`config.mk`:
```
export PLATFORM = ihp-sg13g2
export DESIGN_NAME = cyclic_lfsr_encoder
export DESIGN_NICKNAME = d
export VERILOG_FILES = /design/src/rtl/cyclic_enc_pkg.sv /design/src/rtl/lfsr_divider.sv /design/src/rtl/cyclic_lfsr_encoder.sv
export SDC_FILE = /design/constraint.sdc
export NUM_CORES = 1
export LEC_CHECK = 0
export BUFFER_PORTS_ARGS = -buffer_cell sg13g2_buf_1
export CAP_MARGIN = 30
export CORE_AREA = 20 20 93 96
export DETAILED_ROUTE_END_ITERATION = 8
export DIE_AREA = 0 0 113 116
export PLACE_DENSITY = 0.54
export REMOVE_ABC_BUFFERS = 1
export SLEW_MARGIN = 20
export SYNTH_ARGS = -nofsm -noshare
export SYNTH_HDL_FRONTEND = slang
export SYNTH_SLANG_ARGS = --single-unit
export TNS_END_PERCENT = 10
```
`constraint.sdc`:
```
create_clock -name clk -period 1.03 [get_ports clk]
set_input_delay 0.1545 -clock clk [delete_from_list [all_inputs] [get_ports clk]]
set_output_delay 0.1545 -clock clk [all_outputs]
set_load 0.02 [all_outputs]
```
`src/rtl/cyclic_enc_pkg.sv`:
```
// cyclic_enc_pkg: shared state encoding, generator constants and counter sizing for cyclic_lfsr_encoder
package cyclic_enc_pkg;
  typedef enum logic [1:0] {IDLE, MSG, PAR} state_t;
  localparam logic [2:0] G_HAMMING_7_4 = 3'b011;
  localparam logic [3:0] G_HAMMING_15_11 = 4'b0011;
  function automatic int cnt_width(input int k, input int r);
    return $clog2((k > r ? k : r) + 1);
  endfunction
endpackage

```
`src/rtl/lfsr_divider.sv`:
```
// lfsr_divider: R-bit remainder register (ports: clk, reset, clr, shift_fb, shift, din -> rem_next)
module lfsr_divider #(
  parameter int R_BITS = 3,
  parameter logic [R_BITS-1:0] GEN_POLY = 3'b011
) (
  input  logic clk,
  input  logic reset,
  input  logic clr,
  input  logic shift_fb,
  input  logic shift,
  input  logic din,
  output logic [R_BITS-1:0] rem_next
);
  logic [R_BITS-1:0] rem;
  logic fb;
  always_comb begin
    fb = din ^ rem[R_BITS-1];
    rem_next = clr ? '0 : shift_fb ? (rem << 1) ^ (fb ? GEN_POLY : '0) : shift ? rem << 1 : rem;
  end
  always_ff @(posedge clk) begin
    if (reset) rem <= '0;
    else rem <= rem_next;
  end
endmodule

```
`src/rtl/cyclic_lfsr_encoder.sv`:
```
// cyclic_lfsr_encoder: systematic cyclic encoder, message in (in_valid/in_ready/in_msg), serial codeword out (out_valid/out_ready/out_bit/out_last), optional cw_valid/cw_data with CYCLIC_ENC_PARALLEL_EN
module cyclic_lfsr_encoder
  import cyclic_enc_pkg::*;
#(
  parameter int K_BITS = 4,
  parameter int R_BITS = 3,
  parameter logic [R_BITS-1:0] GEN_POLY = 3'b011
) (
  input  logic clk,
  input  logic reset,
  input  logic in_valid,
  output logic in_ready,
  input  logic [K_BITS-1:0] in_msg,
  output logic out_valid,
  input  logic out_ready,
  output logic out_bit,
  output logic out_last
`ifdef CYCLIC_ENC_PARALLEL_EN
  ,
  output logic cw_valid,
  output logic [K_BITS+R_BITS-1:0] cw_data
`endif
);
  localparam int N = K_BITS + R_BITS;
  localparam int CW = cnt_width(K_BITS, R_BITS);
  localparam logic [CW-1:0] K_LAST = CW'(K_BITS - 1);
  localparam logic [CW-1:0] R_LAST = CW'(R_BITS - 1);
  generate
    if (GEN_POLY[0] != 1'b1 || K_BITS < 1 || R_BITS < 2) begin : g_bad_cfg
      $error("cyclic_lfsr_encoder: need GEN_POLY[0]=1, K_BITS>=1, R_BITS>=2");
    end
  endgenerate
  state_t state, state_d;
  logic [CW-1:0] cnt, cnt_d;
  logic [K_BITS-1:0] msg_sr, msg_d;
  logic [R_BITS-1:0] rem_next;
  logic hs, fin, msg_end, accept;
  assign fin = state == PAR && cnt == R_LAST;
  // next message may be taken on the final parity beat, so in_ready follows out_ready there
  assign in_ready = !reset && (state == IDLE || (fin && out_ready));
  always_comb begin
    hs = state != IDLE && out_ready;
    msg_end = state == MSG && cnt == K_LAST;
    accept = in_valid && in_ready;
    state_d = accept ? MSG : (hs && msg_end) ? PAR : (hs && fin) ? IDLE : state;
    cnt_d = (accept || (hs && (msg_end || fin))) ? '0 : hs ? cnt + CW'(1) : cnt;
    msg_d = accept ? in_msg : (hs && state == MSG) ? msg_sr << 1 : msg_sr;
  end
  lfsr_divider #(.R_BITS(R_BITS), .GEN_POLY(GEN_POLY)) u_div (
    .clk(clk),
    .reset(reset),
    .clr(accept),
    .shift_fb(hs && state == MSG),
    .shift(hs && state == PAR),
    .din(out_bit),
    .rem_next(rem_next)
  );
  // outputs are registered from next-state values so they carry no decode logic
  always_ff @(posedge clk) begin
    if (reset) begin
      state <= IDLE;
      cnt <= '0;
      msg_sr <= '0;
      out_valid <= 1'b0;
      out_bit <= 1'b0;
      out_last <= 1'b0;
    end else begin
      state <= state_d;
      cnt <= cnt_d;
      msg_sr <= msg_d;
      out_valid <= state_d != IDLE;
      out_bit <= state_d == MSG ? msg_d[K_BITS-1] : state_d == PAR ? rem_next[R_BITS-1] : 1'b0;
      out_last <= state_d == PAR && cnt_d == R_LAST;
    end
  end
`ifdef CYCLIC_ENC_PARALLEL_EN
  logic [N-1:0] acc;
  always_ff @(posedge clk) begin
    if (reset) begin
      acc <= '0;
      cw_valid <= 1'b0;
      cw_data <= '0;
    end else begin
      cw_valid <= hs && fin;
      if (hs) acc <= {acc[N-2:0], out_bit};
      if (hs && fin) cw_data <= {acc[N-2:0], out_bit};
    end
  end
`endif
endmodule

```
==> results of run 1 <==
==> worst min-delay path by stage <==
stage	start	to	slack, ns	depth (start not counted)
6_report	in_msg[0]	msg_sr[0]	0.14	3
5_1_grt	in_msg[0]	msg_sr[0]	0.15	3
4_1_cts	in_msg[0]	msg_sr[0]	0.14	3
3_5_place_dp	msg_sr[0]	msg_sr[0]	0.30	2
3_3_place_gp	u_div.rem[1]	u_div.rem[1]	0.30	2
2_1_floorplan	reset	msg_sr[0]	0.21	1
==> per-layer routing <==
metal / up-vias / track usage, % / share of wire [%]
Metal4: 2 / 0 / 3.5
Metal2: 421 / 8.913 / 53
Metal3: 24 / 6.068 / 43
Metal1: 483 / - / -
Metal5: - / 0 / 0.37
==> cell type report <==
| type | count | area [um^2] | area share, % |
|---|---|---|---|
| clock buffer | 5 | 72.58 | 3.404 |
| clock inverter | 1 | 5.443 | 0.2553 |
| inverter | 5 | 27.22 | 1.277 |
| multi-input combinational | 75 | 785.6 | 36.85 |
| sequential | 15 | 738.5 | 34.64 |
| tie | 15 | 108.9 | 5.106 |
| timing repair buffer | 51 | 393.7 | 18.47 |
==> stage by stage <==
step | hold WS, ns | cell area (um^2) | setup WS (ns) | util (%)
after global placement | 0.3008 | 1969 | -0.07881 | 37.82
final | 0.1440 | 2132 | -0.04292 | 40.96
after detailed placement | 0.3044 | 1969 | -0.07592 | 37.82
after floorplan | 0.2072 | 1617 | -0.01072 | -
after global routing | 0.1513 | 2132 | -0.09423 | 40.96
after CTS | 0.1412 | 2108 | -0.02236 | 40.50
==> critical path, cell delays in order, from the launching register on <==
cell      delay, ns
dfrbpq_1       0.19
nand3b_1       0.12
buf_1          0.10
o21ai_1        0.10
nand3_1        0.20
and3_1         0.14
a21o_1         0.10
==> sequential cells by signal (all words and copies together) (netlist names) <==
register / flops
out_last: 1
out_valid: 1
state: 2
msg_sr: 4
cnt: 3
u_div.rem: 3
out_bit: 1
==> report_power, final <==
group          internal (uW)  switching (uW)
Clock                    181             150
Combinational           51.7            67.8
Sequential               811            7.46
Total                   1040             225
==> cell usage after synthesis, types with 2 or more instances <==
master | instances | area [um^2]
buf_1 | 2 | 14.52
and2_1 | 3 | 27.22
nand3_1 | 7 | 63.50
nor2_1 | 8 | 58.06
nor2b_1 | 8 | 72.58
or2_1 | 2 | 18.14
nand2_1 | 7 | 50.80
inv_1 | 5 | 27.22
a221oi_1 | 5 | 72.58
dfrbpq_1 | 15 | 734.8
o21ai_1 | 8 | 72.58
a21o_1 | 3 | 38.10
nand3b_1 | 2 | 25.40
a21oi_1 | 6 | 54.43
nor3_1 | 4 | 36.29
xor2_1 | 3 | 43.55
a22oi_1 | 3 | 32.55
nand2b_1 | 2 | 18.14
==> logic make-up (layout without fill, tap and decap cells) <==
kind of cell | after synthesis | in the layout
AOI/OAI and AO/OA | 25 | 25
xor gates and xnor gates | 3 | 3
buffers and inverters | 8 | 62
DFF | 15 | 15
muxes | 1 | 1
other | 1 | 15
and+or+nand+nor | 46 | 46
==> timing repair <==
item | 4_1_cts | 5_1_grt
endpoints found under the setup margin | 6 | 11
gates resized for setup | 10 | 7
pin swaps | 1 | 3
setup buffers | 3 | 1
==> metrics.md, run 1 <==
| Metric | Value |
|---|---|
| Port Buffers | `11` |
| Antenna cell count | `0` |
| Max-fanout violation count | `0` |
| Fill cells | `~350` |
| Pleak | `0.1966 uW` |
| Commonest non-fill, non-tap cells in the layout | `buf_1 (41), tiehi (15), dfrbpq_1 (13)` |
| Finish-stage setup viols | `4` |
| Metal2 Wirelength | `1.735 mm` |
| Ys flop type | `dfrbpq_1` |
| Die area | `0.01311 mm^2` |
| Largest family of logic cells by synthesized area | `simple AND/OR/NAND/NOR gates` |
| Final ANT Viol Nets | `0` |
| WL Metal4 | `115 um` |
| GRT Resource Usage Total | `3.674%` |
| Minimum clock period | `~1.1 ns` |
| Crit Path Class | `reg2reg` |
| Rel. slew slack | `between 90% and 100%` |
| Worst Setup Start Kind | `flip-flop` |
| DR vias/cell | `around 5.6` |
| Synth Warn # | `1` |
| FMAX | `about 0.93 GHz` |
| Via count | `930` |
| Initial antenna violation count | `0` |
| Final hold violation count | `0` |
| Register area share after synthesis | `approximately 47%` |
| FF+latch count, synth | `15` |
| Routability cong. | `0.4905` |
| Worst reg-to-reg path cell count | `6` |
| Fraction of layout cells with a size suffix above 1 | `approximately 16%` |
| Worst-path clk slew | `0.04 ns` |
| Area Growth Syn to Fin | `37.27%` |
| Core area | `0.005206 mm^2` |
| Final nets | `176` |
| Initial core utilization | `29.84%` |
| Most common cell after layout, fill and taps aside | `buf_1` |
| Post-cts hold buffer count | `0` |
| CTS Buffer Depth | `2` |
| Routed Wire Length | `3.259 mm` |
| Yosys cell types | `24` |
| Mapped Area | `0.001553 mm^2` |
| Final Total Pwr | `about 1300 uW` |
| Largest net degree at the start of global routing | `9` |
| Failing checks | `setup timing` |
| Simple-gate share of the synthesized area | `26.64%` |
| CP Capture Point | `out_bit` |
| Max-cap violations | `0` |
| Num CTS Buffers | `5` |
| Worst R2R Start | `cnt[2]` |
| Placed wire-length estimate | `approximately 2.4 mm` |
| Unrepaired setup endpoints after global routing | `true` |
| First-pass GRT wire length | `approximately 5.2 mm` |
| Crit. Startpoint | `cnt[2]` |
| Final setup TNS | `-0.09533 ns` |
| Metal3 WL | `1.396 mm` |
| Syn Inst Count | `slightly below 100` |
| Worst-Margin Slew | `0.1950 ns` |
| Non-Filler Instances | `167` |
| Clock skew | `0.006447 ns` |
| GRT overflow | `0` |
| IO Pins | `12` |
| Synth Area per Inst | `15.69 um^2` |
| P per Cell Area | `595.2 mW/mm^2` |
| Number of global-route vias before repair | `916` |
| Tap Count | `0` |
| H-tree depth | `2` |
| Worst Setup Slack, final | `-0.04292 ns` |
| Worst hold path class | `in2reg` |
| Wirelength per Cell | `19.51 um` |
| Dpl cells | `roughly 160` |
| Post-synthesis mux area share | `~1.2%` |
| CTS tree | `done` |
| Worst VDD drop | `about 0.008 V` |
| WP data arrival | `1.14 ns` |
| DRC viols | `0` |
| Fin. max-slew vios | `0` |
| CTS root buffer | `buf_4` |
| Drt first pass iters | `4` |
| Compound-Gate Fraction of Synth Area | `~17%` |
| Crit-path max FO | `4` |
| Worst endpoint required time | `1.10 ns` |
| Reg-to-reg slack, setup | `-0.04 ns` |
| Die Ht | `116 um` |
| RR Endpoint | `out_bit` |
| Worst skew pair latency | `0.18 ns` |
| Run status | `finished with violations` |
| Die width | `113 um` |
| Tcrit/Tclk final | `104.2%` |
| Clock sinks | `15` |
| Starting DRT DRC Count | `76` |
| Site row count | `19` |
| Post-synthesis xor/xnor area fraction | `under 10%` |
| CP endpoint kind | `flip-flop` |
Note: power is estimated with default switching activity, not from simulation.
==> inputs of run 2 (changes only) <==
==> constraint.sdc (replaced) <==
create_clock -name clk -period 1.03 [get_ports clk]
set_input_delay 0.1545 -clock clk [delete_from_list [all_inputs] [get_ports clk]]
set_output_delay 0.1545 -clock clk [all_outputs]
set_load 0.05 [all_outputs]
==> metrics.md, run 2 (synthesized netlist as in run 1, its figures left out) <==
| Metric | Value |
|---|---|
| FMAX | `0.9458 GHz (+1.5%)` |
| Area taken by multi-input logic gates | `798.3 um^2 (+1.6%)` |
| Worst Setup Start Kind | `flip-flop` |
| IO Pins | `12 (unchanged)` |
| CTS root buffer | `buf_4` |
| Worst VDD drop | `0.006739 V (-15%)` |
| Crit-path max FO | `3 (-1)` |
| Fin. max-slew vios | `0 (unchanged)` |
| Antenna cell count | `0 (unchanged)` |
| CTS tree | `done` |
| Tcrit/Tclk final | `102.7% (-1.5 points)` |
| DRC viols | `0 (unchanged)` |
| Worst hold path class | `in2reg` |
| Worst skew pair latency | `0.18 ns (about the same)` |
| Largest stage delay, worst path | `0.18 ns (-0.02 ns)` |
| Post-placement setup slack | `-0.08034 ns (-0.004427 ns)` |
| Rel. slew slack | `91.25% (-0.97 points)` |
| P per Cell Area | `591.9 mW/mm^2 (-0.55%)` |
| Number of global-route vias before repair | `918 (+0.22%)` |
| Clock sinks | `15 (unchanged)` |
| Top reg by flops | `msg_sr` |
| Clock skew | `0.006857 ns (+0.0004107 ns)` |
| Site row count | `19 (unchanged)` |
| Final ANT Viol Nets | `0 (unchanged)` |
| Final nets | `177 (+0.57%)` |
| WP data arrival | `1.13 ns (about the same)` |
| Drt first pass iters | `4 (unchanged)` |
| Register area | `740.3 um^2 (+0.25%)` |
| Die Ht | `116 um (unchanged)` |
| Core area | `0.005206 mm^2 (unchanged)` |
| Worst Setup Slack, final | `-0.02732 ns (+0.01560 ns)` |
| Starting DRT DRC Count | `66 (-13%)` |
| Die width | `113 um (unchanged)` |
| H-tree depth | `2 (unchanged)` |
| Pleak | `0.1918 uW (-2.5%)` |
| GRT overflow | `0 (unchanged)` |
| Worst endpoint required time | `1.10 ns (about the same)` |
| Non-Filler Instances | `168 (+0.60%)` |
| Most frequent cell on the critical path | `buf_2` |
| Final hold violation count | `0 (unchanged)` |
| Commonest non-fill, non-tap cells in the layout | `buf_1 (42), tiehi (15), dfrbpq_1 (12)` |
| Routability cong. | `0.4968 (+1.3%)` |
| Port Buffers | `11 (unchanged)` |
| Initial core utilization | `29.84% (unchanged)` |
| Hold Slack | `0.1475 ns (+0.003541 ns)` |
| Minimum clock period | `1.057 ns (-0.01560 ns)` |
| Unrepaired setup endpoints after global routing | `true` |
| Final Total Pwr | `1292 uW (+1.8%)` |
| GRT Resource Usage Total | `3.879% (+0.20 points)` |
| Wirelength per Cell | `20.04 um (+2.7%)` |
| Fraction of layout cells with a size suffix above 1 | `18.45% (+2.9 points)` |
| Tap Count | `0 (unchanged)` |
| Worst-path clk slew | `0.04 ns (about the same)` |
| Worst-Margin Slew | `0.2193 ns (+0.02428 ns)` |
| Most common cell after layout, fill and taps aside | `buf_1` |
| Max-fanout violation count | `0 (unchanged)` |
| Routed Wire Length | `3.367 mm (+3.3%)` |
| Crit-path cells | `buf_2 -> nor2b_2 -> buf_1 -> buf_2 -> nand2_2 -> a221oi_1 -> and3_1 -> a21o_1` |
| Finish-stage setup viols | `3 (-1)` |
| First-pass GRT wire length | `5.529 mm (+5.8%)` |
| Number of flip-flops in the largest register | `4 (unchanged)` |
| Initial antenna violation count | `0 (unchanged)` |
| Num CTS Buffers | `5 (unchanged)` |
| Dpl cells | `158 (+0.64%)` |
| Largest net degree at the start of global routing | `9 (unchanged)` |
| DR vias/cell | `5.399 (-3.1%)` |
| CP endpoint kind | `flip-flop` |
| Die area | `0.01311 mm^2 (unchanged)` |
| Top flop regs | `msg_sr: 4 flops, cnt: 3 flops, u_div.rem: 3 flops` |
| Area Growth Syn to Fin | `40.54%` |
| CTS Buffer Depth | `2 (unchanged)` |
| CP max-delay cell | `dfrbpq_1` |
| Run status | `finished with violations` |
| Via count | `907 (-2.5%)` |
| Failing checks | `setup timing` |
| Fill cells | `359 (+2.9%)` |
| Placed wire-length estimate | `2.549 mm (+5.6%)` |
| Max-cap violations | `0 (unchanged)` |
| Final setup TNS | `-0.05743 ns (+0.03790 ns)` |
| Crit Path Class | `reg2reg` |
-- run 2: final timing paths --
kind,cells after the start,from,slack (ns),end
setup reg to reg,8,cnt[2],-0.03,out_bit
hold reg to reg,2,u_div.rem[1],0.31,u_div.rem[1]
setup / recovery,8,cnt[2],-0.03,out_bit
hold / removal,3,in_msg[0],0.15,msg_sr[0]
-- run 2: stage by stage --
stage,area (um^2),utilization (%)
final,2183,41.93
after global routing,2183,41.93
after CTS,2139,41.09
after detailed placement,2001,38.45
after global placement,2001,38.45
after floorplan,1617,-
-- run 2: routing by layer --
metal,track usage (%),wire length [um],vias to the layer above
Metal3,6.068,1422,25
Metal4,0.2852,150,2
Metal2,9.554,1793,395
Metal5,0,1,-
Metal1,-,-,485
-- run 2: layout make-up --
class | count | area share [%]
clock buffers | 5 | 3.325
clock inverters | 1 | 0.2494
inverters | 5 | 1.247
multi-input cells | 75 | 36.58
flip-flops and latches | 15 | 33.92
tie cells | 15 | 4.988
repair buffers | 52 | 19.70
-- run 2: critical path, delay by kind of cell (launching register included) --
| family | cells | cell delay, ns |
|---|---|---|
| simple gates | 3 | 0.27 |
| buf+inv | 3 | 0.26 |
| compound gates | 2 | 0.23 |
| flops | 1 | 0.18 |
-- run 2: timing repair --
action                                  4_1_cts  5_1_grt
setup buffers                                 3        1
pin swaps                                     3        5
hold endpoints to repair                      0        0
endpoints found under the setup margin        6       13
gates resized for setup                      11        9
hold buffers                                  0        0
-- run 2: where the power goes --
part	switching (uW)	internal, uW
Clock	155	181
Combinational	78.3	59.6
Sequential	7.10	811
==> inputs of run 3 (changes only) <==
- CORE_AREA: 20 20 93 96 -> 20 20 83 86
- DIE_AREA: 0 0 113 116 -> 0 0 103 106
- PLACE_DENSITY: 0.54 -> 0.67
- SYNTH_HIERARCHICAL: not set -> 1
==> metrics.md, run 3 <==
| Metric | Value |
|---|---|
| Worst-path clk slew | `0.05 ns (about the same)` |
| Fraction of layout cells with a size suffix above 1 | `11.38% (-7.1 points)` |
| Worst Setup Start Kind | `flip-flop` |
| Antenna cell count | `0 (unchanged)` |
| Final nets | `176 (-0.56%)` |
| Number of global-route vias before repair | `876 (-4.6%)` |
| GRT Resource Usage Total | `4.133% (+0.25 points)` |
| Finish-stage setup viols | `9 (+6)` |
| Most common cell after layout, fill and taps aside | `buf_1` |
| Unrepaired setup endpoints after global routing | `true` |
| Worst endpoint required time | `0.88 ns (-0.22 ns)` |
| Die area | `0.01092 mm^2 (-17%)` |
| Clock skew | `0.005605 ns (-0.001253 ns)` |
| GRT overflow | `0 (unchanged)` |
| WP data arrival | `0.99 ns (-0.14 ns)` |
| Run status | `finished with violations` |
| Initial antenna violation count | `0 (unchanged)` |
| Crit-path max FO | `4 (+1)` |
| Clock sinks | `15 (unchanged)` |
| Drt first pass iters | `4 (unchanged)` |
| Initial core utilization | `40.14% (+10 points)` |
| Final Total Pwr | `1179 uW (-8.8%)` |
| First-pass GRT wire length | `4.802 mm (-13%)` |
| Top flop regs | `msg_sr: 4 flops, cnt: 3 flops, u_div/rem: 3 flops` |
| Die Ht | `106 um (-8.6%)` |
| Minimum clock period | `1.140 ns (+0.08288 ns)` |
| H-tree depth | `2 (unchanged)` |
| DRC viols | `0 (unchanged)` |
| Post-cts hold buffer count | `0 (unchanged)` |
| Final ANT Viol Nets | `0 (unchanged)` |
| Routability cong. | `0.5203 (+4.7%)` |
| DR vias/cell | `5.012 (-7.2%)` |
| Cell Area, Placed | `0.001958 mm^2 (-2.2%)` |
| Final setup TNS | `-0.6376 ns (-0.5802 ns)` |
| Worst skew pair latency | `0.19 ns (about the same)` |
| Die width | `103 um (-8.8%)` |
| Max-cap violations | `0 (unchanged)` |
| Rel. slew slack | `91.18% (about the same)` |
| Metal3 WL | `1.247 mm (-12%)` |
| Number of flip-flops in the largest register | `4 (unchanged)` |
| Fin util | `54.47% (+13 points)` |
| CTS tree | `done` |
| Commonest non-fill, non-tap cells in the layout | `buf_1 (45), dfrbpq_1 (15), tiehi (15)` |
| Worst-Margin Slew | `0.2213 ns (+0.001938 ns)` |
| Port Buffers | `11 (unchanged)` |
| Syn Inst Count | `99 (unchanged)` |
| Top reg by flops | `msg_sr` |
| FMAX | `0.8770 GHz (-7.3%)` |
| Mapped Area | `0.001515 mm^2 (-2.5%)` |
| Tcrit/Tclk final | `110.7% (+8.0 points)` |
| Starting DRT DRC Count | `52 (-21%)` |
| Worst VDD drop | `0.004922 V (-27%)` |
| Core area | `0.003774 mm^2 (-28%)` |
| Via count | `837 (-7.7%)` |
| Failing checks | `setup timing` |
| Num CTS Buffers | `5 (unchanged)` |
| WL Metal4 | `82 um (-45%)` |
| Worst hold path class | `in2reg` |
| Max layer used | `Metal4` |
| P per Cell Area | `573.5 mW/mm^2 (-3.1%)` |
| Fin. max-slew vios | `0 (unchanged)` |
| CTS root buffer | `buf_2` |
| Wirelength per Cell | `17.17 um (-14%)` |
| Pleak | `0.1126 uW (-41%)` |
| Design area | `0.002056 mm^2 (-5.8%)` |
| Final hold violation count | `0 (unchanged)` |
| Routed Wire Length | `2.868 mm (-15%)` |
| IO Pins | `12 (unchanged)` |
| Synth Area per Inst | `15.30 um^2 (-2.5%)` |
| Area Growth Syn to Fin | `35.69%` |
| Synth Warn # | `4 (+3)` |
| Metal2 Wirelength | `1.538 mm (-14%)` |
| Largest net degree at the start of global routing | `9 (unchanged)` |
| Crit Path Class | `reg2out` |
| Worst Setup Slack, final | `-0.1102 ns (-0.08288 ns)` |
| Placed wire-length estimate | `2.328 mm (-8.7%)` |
| CTS Buffer Depth | `2 (unchanged)` |
| Tap Count | `0 (unchanged)` |
| Site row count | `16 (-3)` |
| CP endpoint kind | `output port` |
| Max-fanout violation count | `0 (unchanged)` |
==> run 3: cell type report <==
| class | count | area [um^2] |
|---|---|---|
| flip-flops and latches | 15 | 734.8 |
| inverters | 10 | 56.25 |
| repair buffers | 51 | 395.5 |
| tie cells | 15 | 108.9 |
| multi-input cells | 70 | 709.4 |
| clock inverters | 1 | 5.443 |
| fillers | 228 | 1718 |
| clock buffers | 5 | 45.36 |
==> run 3: worst max-delay path, cell delays in order, from the launching register on <==
cell and delay (ns):
dfrbpq_1 0.18, nand3b_1 0.17, o21ai_1 0.15, buf_2 0.11, and2_2 0.11, buf_8 0.09
==> run 3: where the power goes <==
part	internal, uW	switching, uW
sequential	810	8.60
clock	98.6	130
combinational	56.8	74.3
==> run 3: per-stage QoR <==
step | cells | setup WS, ns | hold slack (ns)
floorplan | 110 | -0.1250 | 0.2072
global placement | 157 | -0.1261 | 0.2974
detailed placement | 157 | -0.1446 | 0.2996
CTS | 165 | -0.1206 | 0.1374
global route | 167 | -0.2145 | 0.1403
finish | 167 | -0.1102 | 0.1404
==> run 3: timing repair <==
action                                  4_1_cts  5_1_grt
setup buffers                                 2        2
gates resized for setup                       5        1
pin swaps                                     3        2
endpoints found under the setup margin        9       16
==> run 3: routing by layer <==
metal / vias to the layer above / track usage [%]
Metal1: 471 / -
Metal4: 0 / 0
Metal3: 21 / 6.517
Metal2: 345 / 10.62
Metal5: - / 0
==> run 3: worst paths after layout <==
kind | cells after the start | slack [ns] | start | to
max reg2reg | 6 | -0.10 | cnt[2] | out_bit
min reg2reg | 2 | 0.31 | msg_sr[1] | msg_sr[1]
min | 3 | 0.14 | in_msg[0] | msg_sr[0]
max | 5 | -0.11 | cnt[2] | in_ready
